===== config.mk =====
export PLATFORM = ihp-sg13g2
export DESIGN_NAME = led_bank_pwm
export DESIGN_NICKNAME = d
export VERILOG_FILES = /design/src/rtl/led_bank_pkg.sv /design/src/rtl/led_dimmer.sv /design/src/rtl/led_bank_pwm.sv
export SDC_FILE = /design/constraint.sdc
export NUM_CORES = 1
export LEC_CHECK = 0
export BUFFER_PORTS_ARGS = -buffer_cell sg13g2_buf_4
export CAP_MARGIN = 40
export CORE_UTILIZATION = 46
export DETAILED_ROUTE_END_ITERATION = 8
export PLACE_DENSITY = 0.71
export REMOVE_ABC_BUFFERS = 1
export SLEW_MARGIN = 20
export SYNTH_ARGS = -nofsm -noshare
export SYNTH_HDL_FRONTEND = slang
export SYNTH_SLANG_ARGS = --single-unit

===== constraint.sdc =====
create_clock -name clock -period 1.3 [get_ports clock]
set_input_delay 0.195 -clock clock [delete_from_list [all_inputs] [get_ports clock]]
set_output_delay 0.195 -clock clock [all_outputs]
set_load 0.01 [all_outputs]

===== src/rtl/led_bank_pkg.sv =====
// Shared opcodes and state encoding for the LED bank.
// Imported by led_bank_pwm and led_dimmer.
package led_bank_pkg;

  localparam logic [3:0] OP_NOP = 4'h0;
  localparam logic [3:0] OP_LDI = 4'h1;
  localparam logic [3:0] OP_LDH = 4'h2;
  localparam logic [3:0] OP_LDB = 4'h3;
  localparam logic [3:0] OP_BRT = 4'h4;
  localparam logic [3:0] OP_BLK = 4'h5;

  typedef enum logic {
    ST_READY = 1'b0,
    ST_ERROR = 1'b1
  } state_e;

endpackage


===== src/rtl/led_dimmer.sv =====
// PWM counter, blink prescaler and blink phase.
// Ports: clock, reset (async low), duty, blink_en, restart -> gate.
module led_dimmer
  import led_bank_pkg::*;
#(
  parameter int PWM_BITS   = 4,
  parameter int BLINK_BITS = 4
) (
  input  logic                clock,
  input  logic                reset,
  input  logic [PWM_BITS-1:0] duty,
  input  logic                blink_en,
  input  logic                restart,
  output logic                gate
);

  localparam logic [PWM_BITS-1:0]   PWM_ONE = 1;
  localparam logic [BLINK_BITS-1:0] BLK_ONE = 1;

  logic [PWM_BITS-1:0]   pwm_cnt_q, pwm_cnt_d;
  logic [BLINK_BITS-1:0] blink_cnt_q, blink_cnt_d;
  logic                  phase_q, phase_d;
  logic                  pwm_on;

  always_comb begin
    pwm_cnt_d   = pwm_cnt_q + PWM_ONE;
    blink_cnt_d = blink_cnt_q;
    phase_d     = phase_q;
    if (restart || !blink_en) begin
      blink_cnt_d = '0;
      phase_d     = 1'b1;
    end else begin
      blink_cnt_d = blink_cnt_q + BLK_ONE;
      if (&blink_cnt_q) phase_d = ~phase_q;
    end
  end

  // all-ones duty means fully on, not 15/16
  assign pwm_on = (pwm_cnt_q < duty) || (&duty);
  assign gate   = pwm_on & phase_q;

  always_ff @(posedge clock or negedge reset) begin
    if (!reset) begin
      pwm_cnt_q   <= '0;
      blink_cnt_q <= '0;
      phase_q     <= 1'b1;
    end else begin
      pwm_cnt_q   <= pwm_cnt_d;
      blink_cnt_q <= blink_cnt_d;
      phase_q     <= phase_d;
    end
  end

endmodule


===== src/rtl/led_bank_pwm.sv =====
// LED bank: instruction decode, pattern, READY/ERROR FSM, LED register.
// Ports: clock, reset (async low), inst[11:0], inst_en -> leds, error.
module led_bank_pwm
  import led_bank_pkg::*;
#(
  parameter int NUM_LEDS   = 8,
  parameter int PWM_BITS   = 4,
  parameter int BLINK_BITS = 4
) (
  input  logic                clock,
  input  logic                reset,
  input  logic [11:0]         inst,
  input  logic                inst_en,
  output logic [NUM_LEDS-1:0] leds,
  output logic                error
);

  state_e                state_q, state_d;
  logic [NUM_LEDS-1:0]   pattern_q, pattern_d;
  logic [PWM_BITS-1:0]   duty_q, duty_d;
  logic                  blink_en_q, blink_en_d;
  logic [NUM_LEDS-1:0]   leds_q, leds_d;
  logic [15:0]           pat16;
  logic [3:0]            op;
  logic [7:0]            imm;
  logic [3:0]            idx;
  logic                  restart;
  logic                  gate;

  assign op  = inst[11:8];
  assign imm = inst[7:0];
  assign idx = imm[7:4];

  always_comb begin
    state_d    = state_q;
    pat16      = 16'(pattern_q);
    duty_d     = duty_q;
    blink_en_d = blink_en_q;
    restart    = 1'b0;
    if (inst_en && state_q == ST_READY) begin
      unique case (1'b1)
        op == OP_NOP: ;
        op == OP_LDI: pat16[7:0] = imm;
        op == OP_LDH: pat16[15:8] = imm;
        op == OP_LDB: begin
          if (32'(idx) < NUM_LEDS) pat16[idx] = imm[0];
          else state_d = ST_ERROR;
        end
        op == OP_BRT: duty_d = imm[PWM_BITS-1:0];
        op == OP_BLK: begin
          blink_en_d = imm[0];
          restart    = imm[0] & ~blink_en_q;
        end
        default: state_d = ST_ERROR;
      endcase
    end
    // bits above NUM_LEDS fall off here
    pattern_d = pat16[NUM_LEDS-1:0];
    leds_d    = '0;
    if (state_q == ST_READY)
      leds_d = pattern_q & {NUM_LEDS{gate}};
  end

  led_dimmer #(
    .PWM_BITS   (PWM_BITS),
    .BLINK_BITS (BLINK_BITS)
  ) u_dimmer (
    .clock    (clock),
    .reset    (reset),
    .duty     (duty_q),
    .blink_en (blink_en_d),
    .restart  (restart),
    .gate     (gate)
  );

  always_ff @(posedge clock or negedge reset) begin
    if (!reset) begin
      state_q    <= ST_READY;
      pattern_q  <= '0;
      duty_q     <= '1;
      blink_en_q <= 1'b0;
      leds_q     <= '0;
    end else begin
      state_q    <= state_d;
      pattern_q  <= pattern_d;
      duty_q     <= duty_d;
      blink_en_q <= blink_en_d;
      leds_q     <= leds_d;
    end
  end

  assign leds  = leds_q;
  assign error = (state_q == ST_ERROR);

endmodule


==> results of run 1 <==
## logic make-up after synthesis
group,count (synthesis),synth area share
simple gates,61,0.201
flops,31,0.553
compound gates,29,0.107
buf+inv,23,0.0568
xor+xnor,7,0.0370
mux,7,0.0462
## placed cells by master, fill, tap and decap left out, drive strengths merged, types with 5 or more instances in the layout
| master | instances |
|---|---|
| a22oi | 7 |
| and2 | 9 |
| buf | 44 |
| dfrbpq | 31 |
| inv | 17 |
| mux2 | 7 |
| nand2 | 9 |
| nand2b | 7 |
| nor2 | 13 |
| nor3 | 8 |
| nor4 | 5 |
| o21ai | 16 |
## final timing paths
path | startpoint | to | slack [ps] | depth (start not counted)
worst max register to register | error$_DFFE_PN0P_ | pattern_q[3]$_DFFE_PN0P_ | 280 | 4
worst min register to register | pattern_q[4]$_DFFE_PN0P_ | leds[4]$_DFF_PN0_ | 270 | 1
worst max-delay path | error$_DFFE_PN0P_ | pattern_q[3]$_DFFE_PN0P_ | 280 | 4
worst min-delay path | inst[2] | duty_q[2]$_DFFE_PN1P_ | 140 | 2
max in group asynchronous | reset | u_dimmer.blink_cnt_q[3]$_DFF_PN0_ | 820 | 2
min in group asynchronous | reset | duty_q[0]$_DFFE_PN1P_ | 190 | 1
## power by group through the flow
| stage | registers, mW | clock network [mW] | logic (mW) |
|---|---|---|---|
| 4_1_cts | 1.27 | 0.466 | 0.0887 |
| 3_5_place_dp | 1.28 | 0 | 0.0886 |
| 6_report | 1.27 | 0.452 | 0.0895 |
| 2_1_floorplan | 1.28 | 0 | 0.0297 |
| 5_1_grt | 1.27 | 0.505 | 0.0974 |
| 3_3_place_gp | 1.28 | 0 | 0.0843 |
## critical path, delay by kind of cell (launching register included)
kind                   cells  cell delay (ps)
buffers and inverters      2              350
flip-flops                 1              230
AND/OR/NAND/NOR            1              220
AO/OA/AOI/OAI              1               90
## cells in the mapped netlist
| cell | instances | area share |
|---|---|---|
| a21o_1 | 2 | 0.0092 |
| a21oi_1 | 2 | 0.0066 |
| a221oi_1 | 2 | 0.011 |
| a22oi_1 | 7 | 0.028 |
| and2_1 | 9 | 0.030 |
| buf_1 | 5 | 0.013 |
| buf_2 | 1 | 0.0033 |
| buf_8 | 1 | 0.0086 |
| dfrbpq_1 | 31 | 0.55 |
| inv_1 | 16 | 0.032 |
| mux2_1 | 7 | 0.046 |
| nand2_1 | 9 | 0.024 |
| nand2b_1 | 6 | 0.020 |
| nand2b_2 | 1 | 0.0053 |
| nand3_1 | 2 | 0.0066 |
| nand4_1 | 3 | 0.012 |
| nor2_1 | 13 | 0.034 |
| nor2b_1 | 4 | 0.013 |
| nor3_1 | 7 | 0.023 |
| nor3_2 | 1 | 0.0059 |
| nor4_1 | 4 | 0.016 |
| nor4_2 | 1 | 0.0079 |
| o21ai_1 | 16 | 0.053 |
| or2_1 | 1 | 0.0033 |
| xnor2_1 | 3 | 0.016 |
| xor2_1 | 4 | 0.021 |
## layer usage
layer,vias up,GRT usage
Metal5,-,0
Metal3,18,0.0740
Metal1,630,-
Metal2,536,0.129
Metal4,0,0
## area by class of cell
type | count | area [um^2] | area share
Sequential cell | 31 | 1520 | 0.469
Timing Repair Buffer | 35 | 423 | 0.131
Inverter | 16 | 87.1 | 0.0269
Clock inverter | 1 | 5.44 | 0.00168
Clock buffer | 9 | 131 | 0.0403
Multi-Input combinational cell | 104 | 1070 | 0.332
## registers in the layout (all words and copies together) (netlist names)
register	flops
leds	8
pattern_q	8
duty_q	4
u_dimmer.blink_cnt_q	4
u_dimmer.pwm_cnt_q	4
blink_en_q	1
error	1
u_dimmer.phase_q	1
==> impl_metrics.yaml, run 1 <==
global_routing:
  antenna_found_initial: 0
  grt-ovfl-total: 0
  grt_max_degree: 9
  grtUsageTotal: 0.0489
  grt_pass1_wl_mm: 6.83
  grt_pass1_vias: 1218
route:
  drc: 0
  via_count: 1184
  dr.max_layer_used: "Metal4"
  routed_wl_mm: 4.20
  ant_nets: 0
  first_iter_violations: 53
  wl_metal3_mm: 1.85
  dr.pass1.iters: 4
  vias_per_cell: 6.04
  routed-wl-metal4_um: 44
  wl_per_cell_um: 21.4
  wl_metal2_mm: 2.30
clock_tree:
  insertion_delay_ps: 210
  postCtsSetupRepairBufs: 0
  cts_htree_levels: 3
  cts_resized: 0
  cts_buffer_depth: 2
  path_clk_slew_ps: 30
  clkSinkCount: 31
  cts_tree: "built"
  ctsHoldBuffers: 0
  cts_root_buffer: "buf_4"
  cts_buffers: 9
power:
  power_mw: 1.81
  p_comb_frac: 0.049
  switching_share: 0.139
  p_seq_frac: 0.701
  ir_worst_vdd_mv: 3.73
  p_per_area_mw_per_mm2: 558
  p_switching_mw: 0.251
  leakagePower_nw: 179
  clkPwrFrac: 0.250
  internal-power_mw: 1.56
worst_setup_path:
  path_class: "reg2reg"
  endpoint_kind: "flop"
  worst_path_max_delay_cell: "dfrbpq_1"
  critical_path.max_fanout: 8
  worstPathCellList: "nor4_2, buf_1, buf_1, a22oi_1"
  worstPathArrival_ps: 1100
  worst_ep_required_time_ps: 1380
  cpMostUsedCell: "buf_1"
  critical_path.startpoint_type: "flop"
  crit_path_max_incr_delay_ps: 230
finish:
  drive_gt1_frac: 0.184
  area_delta_synth_final_pct: 17.8
  fin_util: 0.558
  final_cell_count_no_fill: 196
  design_area_mm2: 0.00324
  nets: 212
  n_antenna_cell: 0
  n_fill_cell: 319
die:
  die_area_mm2: 0.0126
  tap_cells: 0
  ioPinCount: 24
  die_x_um: 112
  rows: 20
  initial_core_util: 0.473
  core-area_mm2: 0.00581
  die_y_um: 112
synthesis:
  synth-seq-cells: 31
  yosys_warnings: 1
  synth_cell_types: 26
  netlist_instances: 158
  synth_seq_area_share: 0.553
  synth_area_per_cell_um2: 17.4
  synthesis.area_mm2: 0.00275
flow_run:
  drv_cap: 0
sta:
  rsz0062_at_grt: "false"
  tns_ps: 0
  holdWs_ps: 141
  setup_viol: 0
  hold_violations: 0
  skew_ps: 2.24
  period_minus_slack_ps: 1020
  max_freq_ghz: 0.980
  timing.final.ws_setup_ps: 280
  slew_headroom: 0.880
  slew_violations: 0
  fin_crit_sh: 0.785
  tightest_slew_ps: 302
  drv_fanout: 0
placement:
  dp_hpwl_mm: 3.33
  place_area_mm2: 0.00310
  port_buffers: 23
  dpl.cell_count: 186
  pre_cts_ws_ps: 130
  place.gp.congestion: 0.507
min_path:
  hp-class: "in2reg"
outcome:
  status: "finished, final reports clean"
No activity file was read; power rests on OpenSTA's default activity.
==> inputs of run 2 (changes only) <==
- PLACE_DENSITY: 0.71 -> 0.74
- clock period: 1.3 -> 0.8 ns (I/O delays scaled with it)
==> run 2 against run 1 <==
  * The flow now finishes with violations (setup timing)
  * Clock skew rose by 1.1 ps
  * Fmax grew 14%
  * Combinational power up 85%
  * Via count up 7.6%
  * Sequential share of layout area shrank 3.3 points
==> impl_metrics.yaml, run 2 (synthesized netlist as in run 1, its figures left out) <==
outcome:
  status: "finished with violations"
  violations: "setup timing"
finish:
  drive_gt1_frac: 0.268
  n_antenna_cell: 0
  final_common_cell: "buf_4"
  area_delta_synth_final_pct: 27.1
  design_area_mm2: 0.00349
  nets: 236
  layout_common_cells: "34 x buf_4, 28 x dfrbpq_1, 23 x buf_1"
route:
  vias_per_cell: 5.79
  ant_nets: 0
  drc: 0
  dr.pass1.iters: 4
  routed_wl_mm: 4.62
  first_iter_violations: 97
  wl_per_cell_um: 21.0
  via_count: 1274
sta:
  slew_violations: 0
  setup_viol: 13
  timing.final.ws_setup_ps: -93.1
  slew_headroom: 0.919
  period_minus_slack_ps: 893
  holdWs_ps: 68.8
  max_freq_ghz: 1.12
  fin_crit_sh: 1.12
  rsz0062_at_grt: "true"
  tightest_slew_ps: 202
  hold_violations: 0
  drv_fanout: 0
  skew_ps: 3.30
worst_setup_path:
  worstPathCellList: "o21ai_1, nand2b_1, a221oi_1, buf_2, and2_1"
  rr_worst_depth: 5
  r2r-start: "u_dimmer.pwm_cnt_q[0]$_DFF_PN0_"
  rrSetupSlack_ps: -90
  r2r-end: "leds[1]$_DFF_PN0_"
  worstPathArrival_ps: 980
  endpoint: "leds[1]$_DFF_PN0_"
  critical_path.max_fanout: 8
  worst_path_max_delay_cell: "dfrbpq_2"
  crit_start: "u_dimmer.pwm_cnt_q[0]$_DFF_PN0_"
  path_class: "reg2reg"
  cp_top_family: "compound AO/OA/AOI/OAI gates"
  crit_path_max_incr_delay_ps: 200
  worst_ep_required_time_ps: 890
  cp_num_cells: 5
  endpoint_kind: "flop"
  crit_buf_inv: 1
  critical_path.startpoint_type: "flop"
die:
  tap_cells: 0
  die_y_um: 112
  ioPinCount: 24
  rows: 20
  core-area_mm2: 0.00581
  die_x_um: 112
  die_area_mm2: 0.0126
  initial_core_util: 0.473
clock_tree:
  cts_buffers: 9
  cts_htree_levels: 3
  insertion_delay_ps: 210
  clkSinkCount: 31
  cts_tree: "built"
  cts_root_buffer: "buf_4"
  cts_buffer_depth: 2
  path_clk_slew_ps: 40
global_routing:
  grt_pass1_vias: 1275
  grt_max_degree: 9
  grt_pass1_wl_mm: 7.55
  grt-ovfl-total: 0
  grtUsageTotal: 0.0544
  antenna_found_initial: 0
power:
  p_per_area_mw_per_mm2: 849
  power_mw: 2.97
  ir_worst_vdd_mv: 7.80
  leakagePower_nw: 168
placement:
  port_buffers: 23
  dp_hpwl_mm: 3.68
  place_area_mm2: 0.00331
  place.gp.congestion: 0.488
flow_run:
  drv_cap: 0
min_path:
  hp-class: "in2reg"
## run 2: cell count changes in the layout (fill, tap and decap cells not counted), sizes merged
cell,change
buf,+24
## run 2: worst min path at each step
stage                                   from               endpoint  slack, ps  depth (start not counted)
floorplan                            inst[1]  duty_q[1]$_DFFE_PN1P_        200                          1
CTS                                  inst[2]  duty_q[2]$_DFFE_PN1P_         60                          2
finish                               inst[2]  duty_q[2]$_DFFE_PN1P_         70                          2
global placement    pattern_q[3]$_DFFE_PN0P_      leds[3]$_DFF_PN0_        260                          1
global route                         inst[2]  duty_q[2]$_DFFE_PN1P_         40                          2
detailed placement  pattern_q[3]$_DFFE_PN0P_      leds[3]$_DFF_PN0_        260                          1
## run 2: layer usage
metal | wire length [um] | global-route usage
Metal3 | 1720 | 0.0699
Metal2 | 2750 | 0.158
Metal5 | 0 | 0
Metal4 | 151 | 0.00154
## run 2: what timing repair did
action,4_1_cts,5_1_grt
gates resized for setup,4,8
setup endpoints to repair,24,25
hold buffers,0,0
pin swaps,11,11
setup buffers,2,0
## run 2: layout make-up
| type | count | area (um^2) |
|---|---|---|
| Fill cell | 303 | 2310 |
| Sequential cell | 31 | 1520 |
| Multi-Input combinational cell | 104 | 1100 |
| Timing Repair Buffer | 59 | 644 |
| Clock buffer | 9 | 131 |
| Inverter | 16 | 87.1 |
| Clock inverter | 1 | 5.44 |
## run 2: metrics by stage
stage               utilization  setup TNS [ps]  setup WS, ps  std cells
floorplan                     -           -2750          -192        151
global placement          0.570           -1620          -104        208
detailed placement        0.570           -2240          -140        208
CTS                       0.598            -669         -88.2        220
global route              0.602           -2010          -146        220
finish                    0.602            -778         -93.1        220
## run 2: power breakdown
part	total [mW]	switching, mW	internal, mW
sequential	2.06	0.00729	2.06
clock	0.738	0.325	0.414
combinational	0.166	0.0861	0.0803
==> inputs of run 3 (changes only) <==
- ABC_AREA: default -> 1
- PLACE_DENSITY: 0.74 -> 0.7
- clock period: 0.8 -> 1.12 ns (I/O delays scaled with it)
==> run 3 against run 2 <==
  * The flow now finishes without violations
  * Wire length is 9.3% lower
  * Cell area is 1.9% lower
  * Sequential power decreased by 28%
  * Global-route usage decreased by 0.69 points
  * Combinational power shrank 45%
==> impl_metrics.yaml, run 3 <==
sta:
  fin_crit_sh: 0.864
  max_freq_ghz: 1.03
  drv_fanout: 0
  period_minus_slack_ps: 968
  hold_violations: 0
  rsz0062_at_grt: "false"
  skew_ps: 3.40
  tns_ps: 0
  tightest_slew_ps: 283
  slew_headroom: 0.887
  setup_viol: 0
  slew_violations: 0
clock_tree:
  postCtsSetupRepairBufs: 0
  path_clk_slew_ps: 40
  insertion_delay_ps: 210
  cts_buffer_depth: 2
  cts_resized: 0
  cts_root_buffer: "buf_4"
  cts_buffers: 9
  cts_tree: "built"
  clkSinkCount: 31
  cts_htree_levels: 3
  ctsHoldBuffers: 0
route:
  routed_wl_mm: 4.19
  first_iter_violations: 56
  ant_nets: 0
  vias_per_cell: 5.15
  dr.pass1.iters: 4
  wl_per_cell_um: 17.3
  via_count: 1247
  drc: 0
finish:
  drive_gt1_frac: 0.182
  nets: 258
  area_delta_synth_final_pct: 14.8
  n_fill_cell: 367
  final_common_cell: "nand2_1"
  layout_common_cells: "53 x nand2_1, 32 x buf_4, 31 x nor2_1, 31 x dfrbpq_1, 21 x nor2b_1"
  n_antenna_cell: 0
global_routing:
  grt-ovfl-total: 0
  grt_max_degree: 9
  antenna_found_initial: 0
  grtUsageTotal: 0.0475
  grt_pass1_vias: 1331
  grt_pass1_wl_mm: 7.04
power:
  power_mw: 2.11
  leakagePower_nw: 176
  ir_worst_vdd_mv: 3.68
  p_per_area_mw_per_mm2: 616
die:
  tap_cells: 0
  die_x_um: 116
  initial_core_util: 0.493
  die_y_um: 116
  ioPinCount: 24
  core-area_mm2: 0.00606
  rows: 20
  die_area_mm2: 0.0134
synthesis:
  yosys_warnings: 1
  synth_cell_types: 20
  synthMostInstantiatedCell: "nand2_1"
  synth_area_leaders: "dfrbpq_1 51%, nand2_1 13%, nor2_1 7.5%"
  synth_common_cells: "53 x nand2_1, 31 x dfrbpq_1, 31 x nor2_1"
  yosys.area.top_type: "dfrbpq_1"
  synthesis.area_mm2: 0.00298
  synth_seq_area_share: 0.509
  synth-seq-cells: 31
  synth_ff_type: "dfrbpq_1"
  synth_top_area_share: 0.509
  synth_area_per_cell_um2: 14.6
  netlist_instances: 205
worst_setup_path:
  critical_path.max_fanout: 8
  endpoint_kind: "output port"
  worst_ep_required_time_ps: 950
  critical_path.startpoint_type: "flop"
  path_class: "reg2out"
  worstPathArrival_ps: 800
outcome:
  status: "finished, final reports clean"
placement:
  port_buffers: 23
  place.gp.congestion: 0.477
  dp_hpwl_mm: 3.39
min_path:
  hp-class: "in2reg"
flow_run:
  drv_cap: 0
-- run 3: cell count changes after synthesis, sizes merged, moves of 3 or more --
cell | before | now
nand2 | 9 | 57
nor2 | 13 | 33
nor2b | 4 | 21
and2 | 9 | 0
mux2 | 7 | 0
nand3 | 2 | 9
nor3 | 8 | 1
a22oi | 7 | 1
nor4 | 5 | 0
xor2 | 4 | 0
inv | 16 | 19
nand4 | 3 | 0
-- run 3: critical path, cell delays in order (launching register included) --
cell and delay (ps):
dfrbpq_1 270, buf_1 190, buf_4 140
-- run 3: logic make-up (layout without fill, tap and decap cells) --
group | count (synthesis) | after routing | synth area share
and+or+nand+nor | 127 | 127 | 0.341
DFF | 31 | 31 | 0.509
buffers and inverters | 24 | 61 | 0.0723
AOI/OAI and AO/OA | 19 | 19 | 0.0583
xor gates and xnor gates | 4 | 4 | 0.0195
-- run 3: through the flow --
| stage | hold WS [ps] | area (um^2) | utilization | setup slack (ps) | cells |
|---|---|---|---|---|---|
| 5_1_grt | 97.6 | 3430 | 0.566 | 80.8 | 242 |
| 3_5_place_dp | 258 | 3290 | 0.543 | 143 | 232 |
| 2_1_floorplan | 237 | 2880 | - | 179 | 200 |
| 3_3_place_gp | 252 | 3290 | 0.543 | 163 | 232 |
| 4_1_cts | 106 | 3430 | 0.566 | 130 | 242 |
| 6_report | 115 | 3430 | 0.566 | 152 | 242 |
-- run 3: layout make-up --
class / instances / area, um^2 / share of cell area
multi-input cells: 150 / 1250 / 0.365
clock inverters: 1 / 5.44 / 0.00159
flip-flops and latches: 31 / 1520 / 0.443
repair buffers: 32 / 406 / 0.119
inverters: 19 / 116 / 0.0339
clock buffers: 9 / 131 / 0.0381
-- run 3: worst paths after layout --
path / from / to / slack [ps] / cells after the start
setup reg to reg: error$_DFFE_PN0P_ / pattern_q[6]$_DFFE_PN0P_ / 180 / 7
hold reg to reg: u_dimmer.pwm_cnt_q[0]$_DFF_PN0_ / u_dimmer.pwm_cnt_q[0]$_DFF_PN0_ / 260 / 1
setup / recovery: error$_DFFE_PN0P_ / error / 150 / 2
min in group asynchronous: reset / duty_q[3]$_DFFE_PN1P_ / 160 / 1
hold / removal: inst[3] / duty_q[3]$_DFFE_PN1P_ / 120 / 2
max in group asynchronous: reset / leds[5]$_DFF_PN0_ / 640 / 3
-- run 3: where the power goes --
part	internal (mW)	switching [mW]
registers	1.49	0
clock network	0.295	0.238
logic	0.0383	0.0522
-- run 3: layer usage --
metal / up-vias / GRT usage / part of all wire / wire, um
Metal1: 731 / - / - / -
Metal4: 0 / 0 / 0.021 / 86
Metal3: 10 / 0.0815 / 0.46 / 1920
Metal2: 506 / 0.112 / 0.52 / 2190
Metal5: - / 0 / 0 / 0
